===== config.mk =====
export PLATFORM = ihp-sg13g2
export DESIGN_NAME = cache_rw_ri
export DESIGN_NICKNAME = d
export VERILOG_FILES = /design/src/rtl/cache_rw_ri.sv
export SDC_FILE = /design/constraint.sdc
export NUM_CORES = 1
export LEC_CHECK = 0
export ABC_CLOCK_PERIOD_IN_PS = 1330
export CAP_MARGIN = 20
export CORE_MARGIN = 25
export CORE_UTILIZATION = 40
export DETAILED_ROUTE_END_ITERATION = 10
export DONT_BUFFER_PORTS = 1
export HOLD_SLACK_MARGIN = 0.15
export SLEW_MARGIN = 25
export SYNTH_ARGS = -nofsm -noshare
export SYNTH_HDL_FRONTEND = slang
export SYNTH_SLANG_ARGS = --single-unit

===== constraint.sdc =====
create_clock -name clk -period 1.33 [get_ports clk]
set_clock_uncertainty 0.2 [all_clocks]
set_input_delay 0.266 -clock clk [delete_from_list [all_inputs] [get_ports clk]]
set_output_delay 0.266 -clock clk [all_outputs]
set_load 0.005 [all_outputs]

===== src/rtl/cache_rw_ri.sv =====
// Refill / IO engine behind cache_rw: uncached IO accesses and
// line refills with victim selection, partial-line merge and tag update.
module cache_rw_ri #(
   parameter int unsigned LINE_WORDS      = 16,
   parameter int unsigned DATA_ADDR_WIDTH = 9,
   parameter logic [3:0]  CMD_IORW        = 4'd1,
   parameter logic [3:0]  CMD_RB          = 4'd2
) (
   input  logic                       clk,
   input  logic                       rest,
   input  logic [3:0]                 cmd,
   input  logic                       cmd_valid,
   output logic                       cmd_ready,
   input  logic [31:0]                req_address,
   input  logic [3:0]                 req_byteEnable,
   input  logic                       req_read,
   input  logic                       req_write,
   input  logic [31:0]                req_writeData,
   input  logic                       isHaveFreeBlock,
   input  logic [1:0]                 freeBlockNum,
   input  logic [15:0]                dre_rDataAll,
   output logic [31:0]                m1_address,
   output logic [3:0]                 m1_byteEnable,
   output logic                       m1_read,
   output logic                       m1_write,
   output logic [31:0]                m1_writeData,
   input  logic                       m1_waitRequest,
   input  logic [31:0]                m1_readData,
   input  logic                       m1_readDataValid,
   output logic [DATA_ADDR_WIDTH-1:0] data_wAddr,
   output logic [1:0]                 data_wWay,
   output logic [31:0]                data_wData,
   output logic                       data_wEn,
   output logic [3:0]                 data_wByteEn,
   output logic [31:0]                tag_wData,
   output logic                       tag_wEn,
   output logic [15:0]                dre_wData,
   output logic                       dre_wEn,
   output logic [31:0]                io_readData,
   output logic                       io_readDataValid
);

   localparam int unsigned OFF = $clog2(LINE_WORDS);
   localparam int unsigned CW  = OFF + 1;
   localparam logic [CW-1:0] LW   = CW'(LINE_WORDS);
   localparam logic [CW-1:0] LAST = CW'(LINE_WORDS - 1);

   typedef enum logic [2:0] {
      IDLE, IO_REQ, IO_WAIT, RB_SEL, RB_XFER, RB_TAG, DONE
   } state_t;

   state_t        state_q, state_d;
   logic [31:0]   addr_q, addr_d;
   logic [3:0]    be_q, be_d;
   logic [31:0]   wdata_q, wdata_d;
   logic          rd_q, rd_d;
   logic          wr_q, wr_d;
   logic [1:0]    way_q, way_d;
   logic [1:0]    rr_q, rr_d;
   logic [3:0]    mask_q, mask_d;
   logic [15:0]   dre_q, dre_d;
   logic [CW-1:0] icnt_q, icnt_d;
   logic [CW-1:0] rcnt_q, rcnt_d;

   always_ff @(posedge clk) begin
      if (rest) begin
         state_q <= IDLE;
         addr_q  <= '0;
         be_q    <= '0;
         wdata_q <= '0;
         rd_q    <= 1'b0;
         wr_q    <= 1'b0;
         way_q   <= '0;
         rr_q    <= '0;
         mask_q  <= '0;
         dre_q   <= '0;
         icnt_q  <= '0;
         rcnt_q  <= '0;
      end else begin
         state_q <= state_d;
         addr_q  <= addr_d;
         be_q    <= be_d;
         wdata_q <= wdata_d;
         rd_q    <= rd_d;
         wr_q    <= wr_d;
         way_q   <= way_d;
         rr_q    <= rr_d;
         mask_q  <= mask_d;
         dre_q   <= dre_d;
         icnt_q  <= icnt_d;
         rcnt_q  <= rcnt_d;
      end
   end

   always_comb begin
      state_d          = state_q;
      addr_d           = addr_q;
      be_d             = be_q;
      wdata_d          = wdata_q;
      rd_d             = rd_q;
      wr_d             = wr_q;
      way_d            = way_q;
      rr_d             = rr_q;
      mask_d           = mask_q;
      dre_d            = dre_q;
      icnt_d           = icnt_q;
      rcnt_d           = rcnt_q;
      cmd_ready        = 1'b0;
      m1_address       = '0;
      m1_byteEnable    = '0;
      m1_read          = 1'b0;
      m1_write         = 1'b0;
      m1_writeData     = '0;
      data_wAddr       = '0;
      data_wWay        = way_q;
      data_wData       = '0;
      data_wEn         = 1'b0;
      data_wByteEn     = '0;
      tag_wData        = '0;
      tag_wEn          = 1'b0;
      dre_wData        = '0;
      dre_wEn          = 1'b0;
      io_readData      = '0;
      io_readDataValid = 1'b0;
      if (!rest) begin
         unique case (state_q)
            IDLE: begin
               if (cmd_valid) begin
                  addr_d  = req_address;
                  be_d    = req_byteEnable;
                  wdata_d = req_writeData;
                  rd_d    = req_read;
                  wr_d    = req_write;
                  if (cmd == CMD_IORW)
                     state_d = IO_REQ;
                  else if (cmd == CMD_RB)
                     state_d = RB_SEL;
                  else
                     state_d = DONE;
               end
            end
            IO_REQ: begin
               m1_address    = addr_q;
               m1_byteEnable = be_q;
               m1_writeData  = wdata_q;
               m1_write      = wr_q;
               m1_read       = rd_q & ~wr_q;
               if (!m1_waitRequest)
                  state_d = (rd_q & ~wr_q) ? IO_WAIT : DONE;
            end
            IO_WAIT: begin
               if (m1_readDataValid) begin
                  io_readData      = m1_readData;
                  io_readDataValid = 1'b1;
                  state_d          = DONE;
               end
            end
            RB_SEL: begin
               if (isHaveFreeBlock) begin
                  way_d = freeBlockNum;
               end else begin
                  way_d = rr_q;
                  rr_d  = rr_q + 2'd1;
               end
               mask_d  = dre_rDataAll[{way_d, 2'b00} +: 4];
               dre_d   = dre_rDataAll;
               icnt_d  = '0;
               rcnt_d  = '0;
               state_d = RB_XFER;
            end
            RB_XFER: begin
               // issue and return counters run independently
               if (icnt_q != LW) begin
                  m1_read       = 1'b1;
                  m1_byteEnable = 4'hF;
                  m1_address    = {addr_q[31:OFF+2],
                                   icnt_q[OFF-1:0], 2'b00};
                  if (!m1_waitRequest)
                     icnt_d = icnt_q + 1'b1;
               end
               if (m1_readDataValid && rcnt_q != LW) begin
                  data_wEn     = 1'b1;
                  data_wData   = m1_readData;
                  data_wByteEn = ~mask_q;
                  data_wAddr   = {addr_q[DATA_ADDR_WIDTH+1:OFF+2],
                                  rcnt_q[OFF-1:0]};
                  rcnt_d       = rcnt_q + 1'b1;
                  if (rcnt_q == LAST)
                     state_d = RB_TAG;
               end
            end
            RB_TAG: begin
               tag_wEn   = 1'b1;
               tag_wData = 32'({1'b1, addr_q[31:DATA_ADDR_WIDTH+2]});
               dre_wEn   = 1'b1;
               dre_wData = dre_q | (16'hF << {way_q, 2'b00});
               state_d   = DONE;
            end
            DONE: begin
               cmd_ready = 1'b1;
               state_d   = IDLE;
            end
            default: state_d = IDLE;
         endcase
      end
   end

endmodule


==> results of run 1 <==
## what timing repair did
action | CTS | global route
resized for setup | 61 | 251
setup buffers | 6 | 28
hold endpoints to repair | 106 | 100
pin swaps | 15 | 47
setup endpoints to repair | 233 | 284
hold buffers | 94 | 1
## layout by cell type (no fill, tap or decap), types with 5 or more instances in the layout
master	netlist	final
nor2_2	2	24
nand4_1	5	5
a22oi_1	14	14
a21oi_1	130	46
nand3_1	9	9
dlygate4sd3_1	0	92
nor2_1	36	14
inv_1	58	60
buf_8	6	46
nor2b_1	9	5
and2_2	0	34
buf_1	45	51
nand2_1	192	138
buf_4	6	11
a21oi_2	0	84
nor3_1	9	8
and2_1	115	81
buf_2	25	29
o21ai_1	13	13
dfrbpq_1	107	105
buf_16	5	38
tiehi	1	107
tielo	1	10
nand2b_1	8	8
nand2_2	1	55
## cells by family after synthesis
family	after synthesis	synth area share [%]
AOI/OAI and AO/OA	163	13.0
xor gates and xnor gates	3	0.369
buffers and inverters	146	11.3
DFF	107	44.4
muxes	7	1.75
other	2	0.123
and+or+nand+nor	409	29.0
## layer usage
metal	share of wire, %	global-route usage, %	vias up
Metal5	0	0	-
Metal4	3.8	0.217	0
Metal3	47	15.5	199
Metal2	49	21.8	3020
Metal1	-	-	3248
## sequential cells by signal, summed over array words and instances (netlist names), 3 cells and up
name,count
addr_q,32
wdata_q,32
dre_q,16
icnt_q,5
rcnt_q,5
be_q,4
mask_q,4
state_q,3
## area by class of cell
class	count	share of cell area, %
multi-input cells	582	34.3
flip-flops and latches	107	29.8
repair buffers	252	24.9
tie cells	117	4.82
clock buffers	17	4.25
inverters	59	1.90
clock inverters	5	0.154
## through the flow
stage | hold slack, ns | worst slack, ns | TNS (ns) | area, µm² | std cells
3_3_place_gp | 0.0848 | -0.117 | -8.26 | 13200 | 991
2_1_floorplan | 0.0766 | -0.101 | -5.71 | 12800 | 952
4_1_cts | -0.120 | -0.411 | -68.64 | 16000 | 1114
6_report | -0.151 | -0.381 | -61.74 | 17600 | 1139
5_1_grt | -0.105 | -0.477 | -84.52 | 17600 | 1139
3_5_place_dp | 0.0895 | -0.229 | -11.77 | 13200 | 994
## critical path, stage by stage (launching register included)
cell	delay, ns
dfrbpq_2	0.19
nor2_2	0.06
and2_2	0.12
and4_2	0.21
buf_8	0.10
buf_16	0.07
buf_16	0.07
nor2b_2	0.12
## path summary, 6_finish.rpt
check        depth (start not counted)                startpoint  slack, ns                       end
min                                  1                      rest      -0.15  wdata_q[21]$_SDFFE_PP0P_
max reg2reg                         11   state_q[0]$_SDFFE_PP0P_      -0.16  wdata_q[18]$_SDFFE_PP0P_
max                                  7   state_q[0]$_SDFFE_PP0P_      -0.38           data_wByteEn[0]
min reg2reg                          2  wdata_q[23]$_SDFFE_PP0P_       0.09  wdata_q[23]$_SDFFE_PP0P_
## power by group through the flow
stage          sequential [µW]  combinational, µW  clock [µW]
3_3_place_gp              5240               2360           0
2_1_floorplan             5190               1730           0
5_1_grt                   5260               4440        2970
3_5_place_dp              5250               2400           0
6_report                  5230               4180        2790
4_1_cts                   5210               2810        2840
==> summary.md, run 1 <==
| Metric | Value |
|---|---|
| Outcome | `finished with violations` |
| Failing checks | `negative hold slack, max-fanout violations, negative setup slack` |
| Max-fanout violation count | `1` |
| Clk pin slew, worst setup/hold paths | `0.03 ns` |
| Int Pwr | `9120 µW` |
| Finish-stage setup viols | `roughly 250` |
| HP Class | `primary input to register` |
| Synth top area cells | `dfrbpq_1 44%, nand2_1 12%, a21oi_1 10%, and2_1 8.8%, buf_1 2.8%` |
| Most numerous cell in the Yosys netlist | `nand2_1` |
| GRT Util Overall | `9.21%` |
| Initial Util | `slightly above 40%` |
| RSZ-0062 raised after global routing | `true` |
| Sequential share of power | `42.9%` |
| Fmax | `about 0.6 GHz` |
| Root buf cell | `buf_8` |
| Final Hold Slack | `-0.151 ns` |
| Period utilization | `129%` |
| Initial DRC count | `roughly 490` |
| Sequential cell area fraction in the yosys report | `44.4%` |
| Clk buf depth | `2` |
| Worst Tran Pin Value | `0.209 ns` |
| Tap Count | `0` |
| Max_cap viols | `0` |
| Num rows | `45` |
| Clk sink count | `~110` |
| Slew headroom | `around nine tenths` |
| Storage cell area | `5250 µm²` |
| Die ar. | `approximately 49,000 µm²` |
| Gpl congestion | `0.682` |
| CP Class | `register to output port` |
| Core Region | `29,100 µm²` |
| Die Y | `222 µm` |
| Most used DFF post-synth | `dfrbpq_1` |
| Synth Warn # | `1` |
| Slew Viols, Final | `0` |
| Pwr Total | `12,200 µW` |
| Biggest area consumer among synthesized cells | `dfrbpq_1` |
| Fill cell count | `1,403` |
| Residual DRC | `0` |
| Leakage power | `0.890 µW` |
| Die width | `roughly 220 µm` |
| Clock Latency Late Sink | `0.30 ns` |
| Clock Power Share | `22.9%` |
| Worst VDD drop | `26.7 mV` |
| Synthesized cell area | `approximately 12,000 µm²` |
| Hpwl dp | `26,400 µm` |
| Setup ws final | `-0.381 ns` |
| Required time worst endpoint | `0.86 ns` |
| GRT overflow | `0` |
| I/O pins | `between 300 and 400` |
| Largest net degree at the start of global routing | `107` |
| PD cells | `692 nW/µm²` |
| Logic pwr share | `34.2%` |
| Routed length on Metal2 | `18,500 µm` |
| Vias/cell | `5.68` |
| DR WL/cell | `33.1 µm` |
| Total CTS buffers | `17` |
| DRT antenna net count | `0` |
| IO buf count | `0` |
| Final Util | `60.7%` |
| Unique masters post-synth | `37` |
| Vias in the first global route | `about 6,400` |
| Min Tclk post-route | `roughly 1.7 ns` |
| Post-synthesis sequential element count | `107` |
| Switching Share | `25.2%` |
| DRT Pass-1 Iters | `5` |
| Yosys top cell area share | `around 44%` |
| Switching power | `between 3000 and 4000 µW` |
| Vias | `6,467` |
| Average size of a mapped cell | `14.1 µm²` |
| Metal3 WL | `17,800 µm` |
| WP data arrival | `around 1.2 ns` |
| Layout net count | `approximately 1,300` |
| CP Max Fanout | `8` |
| Antenna violations before repair | `0` |
| DR WL Metal4 | `1440 µm` |
| CTS tree | `built` |
| Area Growth Syn to Fin | `49.4%` |
| Count of final hold-check violations | `100` |
| Ratio of cells with drive above 1 in the final layout | `29.9%` |
| CTS H-tree lvls | `4` |
| Diode count | `0` |
| Area of the multi-input gates | `6040 µm²` |
| Synth Instances | `837` |
| Commonest cells in the netlist | `192 x nand2_1, 130 x a21oi_1, 115 x and2_1` |
| Startpoint type of the worst setup path | `register` |
| Routed WL | `roughly 38,000 µm` |
| First-pass GRT wire length | `approximately 50,000 µm` |
| Critical Path End Type | `output port` |
(Power assumes the default switching activity.)
==> inputs of run 2 (changes only) <==
- CAP_MARGIN: 20 -> unset
- SETUP_SLACK_MARGIN: unset -> 0.02
==> run 2 against run 1 <==
  * Largest power group unchanged
  * The flow still finishes with violations (negative hold slack, max-fanout violations, negative setup slack)
  * Register-to-register slack better by 0.11 ns
  * Sequential share of layout area up 1.2 points
  * Combinational power down 15%
  * Critical path type unchanged
==> summary.md, run 2 (same netlist as run 1, synthesis figures left out) <==
| Metric | Value |
|---|---|
| Layout net count | `1,250 (-1.3%)` |
| Initial DRC count | `507 (+3.3%)` |
| Cell repeated most along the worst path | `buf_8` |
| CP Class | `register to output port` |
| Slew headroom | `91.7% (about the same)` |
| Cell depth of the worst hold path | `1 (unchanged)` |
| Root buf cell | `buf_8` |
| GRT overflow | `0 (unchanged)` |
| Pwr Total | `11,600 µW (-5.3%)` |
| Non-filler cells, final | `1,123 (-1.4%)` |
| CP max stage delay | `0.20 ns (about the same)` |
| HP Class | `primary input to register` |
| Hpwl dp | `26,900 µm (+1.8%)` |
| Ratio of cells with drive above 1 in the final layout | `21.9% (-8.0 points)` |
| Clock Latency Late Sink | `0.30 ns (about the same)` |
| Area Growth Syn to Fin | `43.8%` |
| I/O pins | `332 (unchanged)` |
| Count of final hold-check violations | `100 (unchanged)` |
| Final Hold Slack | `-0.161 ns (-0.00975 ns)` |
| Tap Count | `0 (unchanged)` |
| Setup ws final | `-0.381 ns (+0.0000600 ns)` |
| Failing checks | `negative hold slack, max-fanout violations, negative setup slack` |
| Period utilization | `129% (about the same)` |
| Final Util | `58.4% (-2.3 points)` |
| Residual DRC | `0 (unchanged)` |
| Vias | `6,428 (-0.60%)` |
| PD cells | `681 nW/µm² (-1.6%)` |
| GRT Util Overall | `9.28% (+0.076 points)` |
| IO buf count | `0 (unchanged)` |
| Routed WL | `36,000 µm (-4.4%)` |
| Vias/cell | `5.72 (+0.81%)` |
| DRT Pass-1 Iters | `5 (unchanged)` |
| Antenna violations before repair | `0 (unchanged)` |
| CP Max Fanout | `8 (unchanged)` |
| Outcome | `finished with violations` |
| Placed Cells | `979 (-1.5%)` |
| Clk buf depth | `2 (unchanged)` |
| Hold Buf Count CTS | `89 (-5.3%)` |
| Leakage power | `0.912 µW (+2.5%)` |
| Largest net degree at the start of global routing | `107 (unchanged)` |
| Most frequent cells in the layout | `190 x nand2_1, 107 x tiehi, 103 x dfrbpq_1` |
| Startpoint type of the worst setup path | `register` |
| Vias in the first global route | `6,259 (-2.1%)` |
| RSZ-0062 raised after global routing | `true` |
| Largest registers | `addr_q x32, wdata_q x32, dre_q x16` |
| Initial Util | `40.6% (unchanged)` |
| Hold Path End | `addr_q[10]$_SDFFE_PP0P_` |
| Critical path cell sequence | `nor2_2 > and2_2 > buf_2 > nand3_1 > buf_8 > buf_8 > a22oi_1` |
| DR WL/cell | `32.1 µm (-3.1%)` |
| Worst r2r dst | `wdata_q[25]$_SDFFE_PP0P_` |
| Hold Path Origin | `rest` |
| Diode count | `0 (unchanged)` |
| Critical Path End Type | `output port` |
| CTS H-tree lvls | `4 (unchanged)` |
| Die ar. | `49,200 µm² (unchanged)` |
| Worst Tran Pin Value | `0.209 ns (+0.000541 ns)` |
| Fmax | `0.584 GHz (about the same)` |
| Setup slack, reg-to-reg | `-0.05 ns (+0.11 ns)` |
| Required time worst endpoint | `0.86 ns (about the same)` |
| FF-to-FF path depth | `9 (-2)` |
| Num rows | `45 (unchanged)` |
| Max-fanout violation count | `1 (unchanged)` |
| CTS tree | `built` |
| Clk pin slew, worst setup/hold paths | `0.03 ns (about the same)` |
| Worst VDD drop | `11.8 mV (-56%)` |
| Slowest CP cell | `dfrbpq_2` |
| Finish-stage setup viols | `192 (-24%)` |
| Min Tclk post-route | `1.71 ns (-0.0000600 ns)` |
| Clk sink count | `107 (unchanged)` |
| Die width | `222 µm (unchanged)` |
| WP data arrival | `1.24 ns (about the same)` |
| DRT antenna net count | `0 (unchanged)` |
| Reg2reg start | `state_q[2]$_SDFFE_PP0P_` |
| Core Region | `29,100 µm² (unchanged)` |
| Gpl congestion | `0.669 (-1.9%)` |
| First-pass GRT wire length | `49,900 µm (about the same)` |
| Die Y | `222 µm (unchanged)` |
| Commonest non-fill, non-tap cell in the layout | `nand2_1` |
| Setup total negative slack | `-58.71 ns (+3.04 ns)` |
| Slew Viols, Final | `0 (unchanged)` |
| Pre-CTS WS | `-0.159 ns (+0.0696 ns)` |
| Total CTS buffers | `17 (unchanged)` |
| Max_cap viols | `0 (unchanged)` |
-- run 2: changes by cell type in the layout (fill, tap and decap cells not counted), sizes merged --
cell | before | now
buf | 175 | 164
dlygate4sd3 | 92 | 88
dlygate4sd2 | 2 | 1
-- run 2: layout make-up --
class                      instances  area, µm²
clock buffer                      17        749
sequential                       107       5250
multi-input combinational        582       5630
tie                              117        849
clock inverter                     5       27.2
inverter                          59        339
timing repair buffer             236       4120
fill                            1482      12100
-- run 2: timing repair --
| action | CTS | global route |
|---|---|---|
| resized for setup | 128 | 68 |
| setup buffers | 17 | 18 |
| endpoints found under the setup margin | 270 | 291 |
| endpoints found under the hold margin | 105 | 100 |
| gates cloned | 0 | 0 |
| pin swaps | 56 | 46 |
-- run 2: worst max-delay path by stage --
stage,from,to,slack (ns),cells past startpoint
floorplan,state_q[0]$_SDFFE_PP0P_,data_wAddr[0],-0.10,8
global placement,rest,data_wAddr[1],-0.13,5
detailed placement,rest,data_wByteEn[1],-0.16,5
CTS,state_q[1]$_SDFFE_PP0P_,io_readData[23],-0.40,7
global route,state_q[0]$_SDFFE_PP0P_,io_readData[29],-0.42,7
finish,state_q[1]$_SDFFE_PP0P_,m1_byteEnable[1],-0.38,7
-- run 2: critical path: cells and delay by family, from the launching register on --
family | cells | cell delay (ns)
buffers and inverters | 3 | 0.31
and+or+nand+nor | 3 | 0.27
DFF | 1 | 0.20
AOI/OAI and AO/OA | 1 | 0.16
-- run 2: power breakdown --
group / total [µW] / switching, µW / internal (µW)
clock: 2780 / 964 / 1810
combinational: 3540 / 1680 / 1870
sequential: 5230 / 185 / 5050
-- run 2: metal layers --
metal / share of wire (%) / global-route usage (%) / up-vias / routed length (µm)
Metal5: 0.031 / 0 / - / 11
Metal1: - / - / 3206 / -
Metal4: 4.2 / 0.426 / 3 / 1520
Metal2: 49 / 22.5 / 3003 / 17700
Metal3: 47 / 15.0 / 216 / 16800
-- run 2: through the flow --
| stage | instance area (µm²) | hold slack, ns |
|---|---|---|
| 6_report | 17000 | -0.161 |
| 4_1_cts | 16400 | -0.116 |
| 3_3_place_gp | 13200 | 0.0844 |
| 2_1_floorplan | 12800 | 0.0766 |
| 3_5_place_dp | 13200 | 0.0893 |
| 5_1_grt | 17000 | -0.0922 |
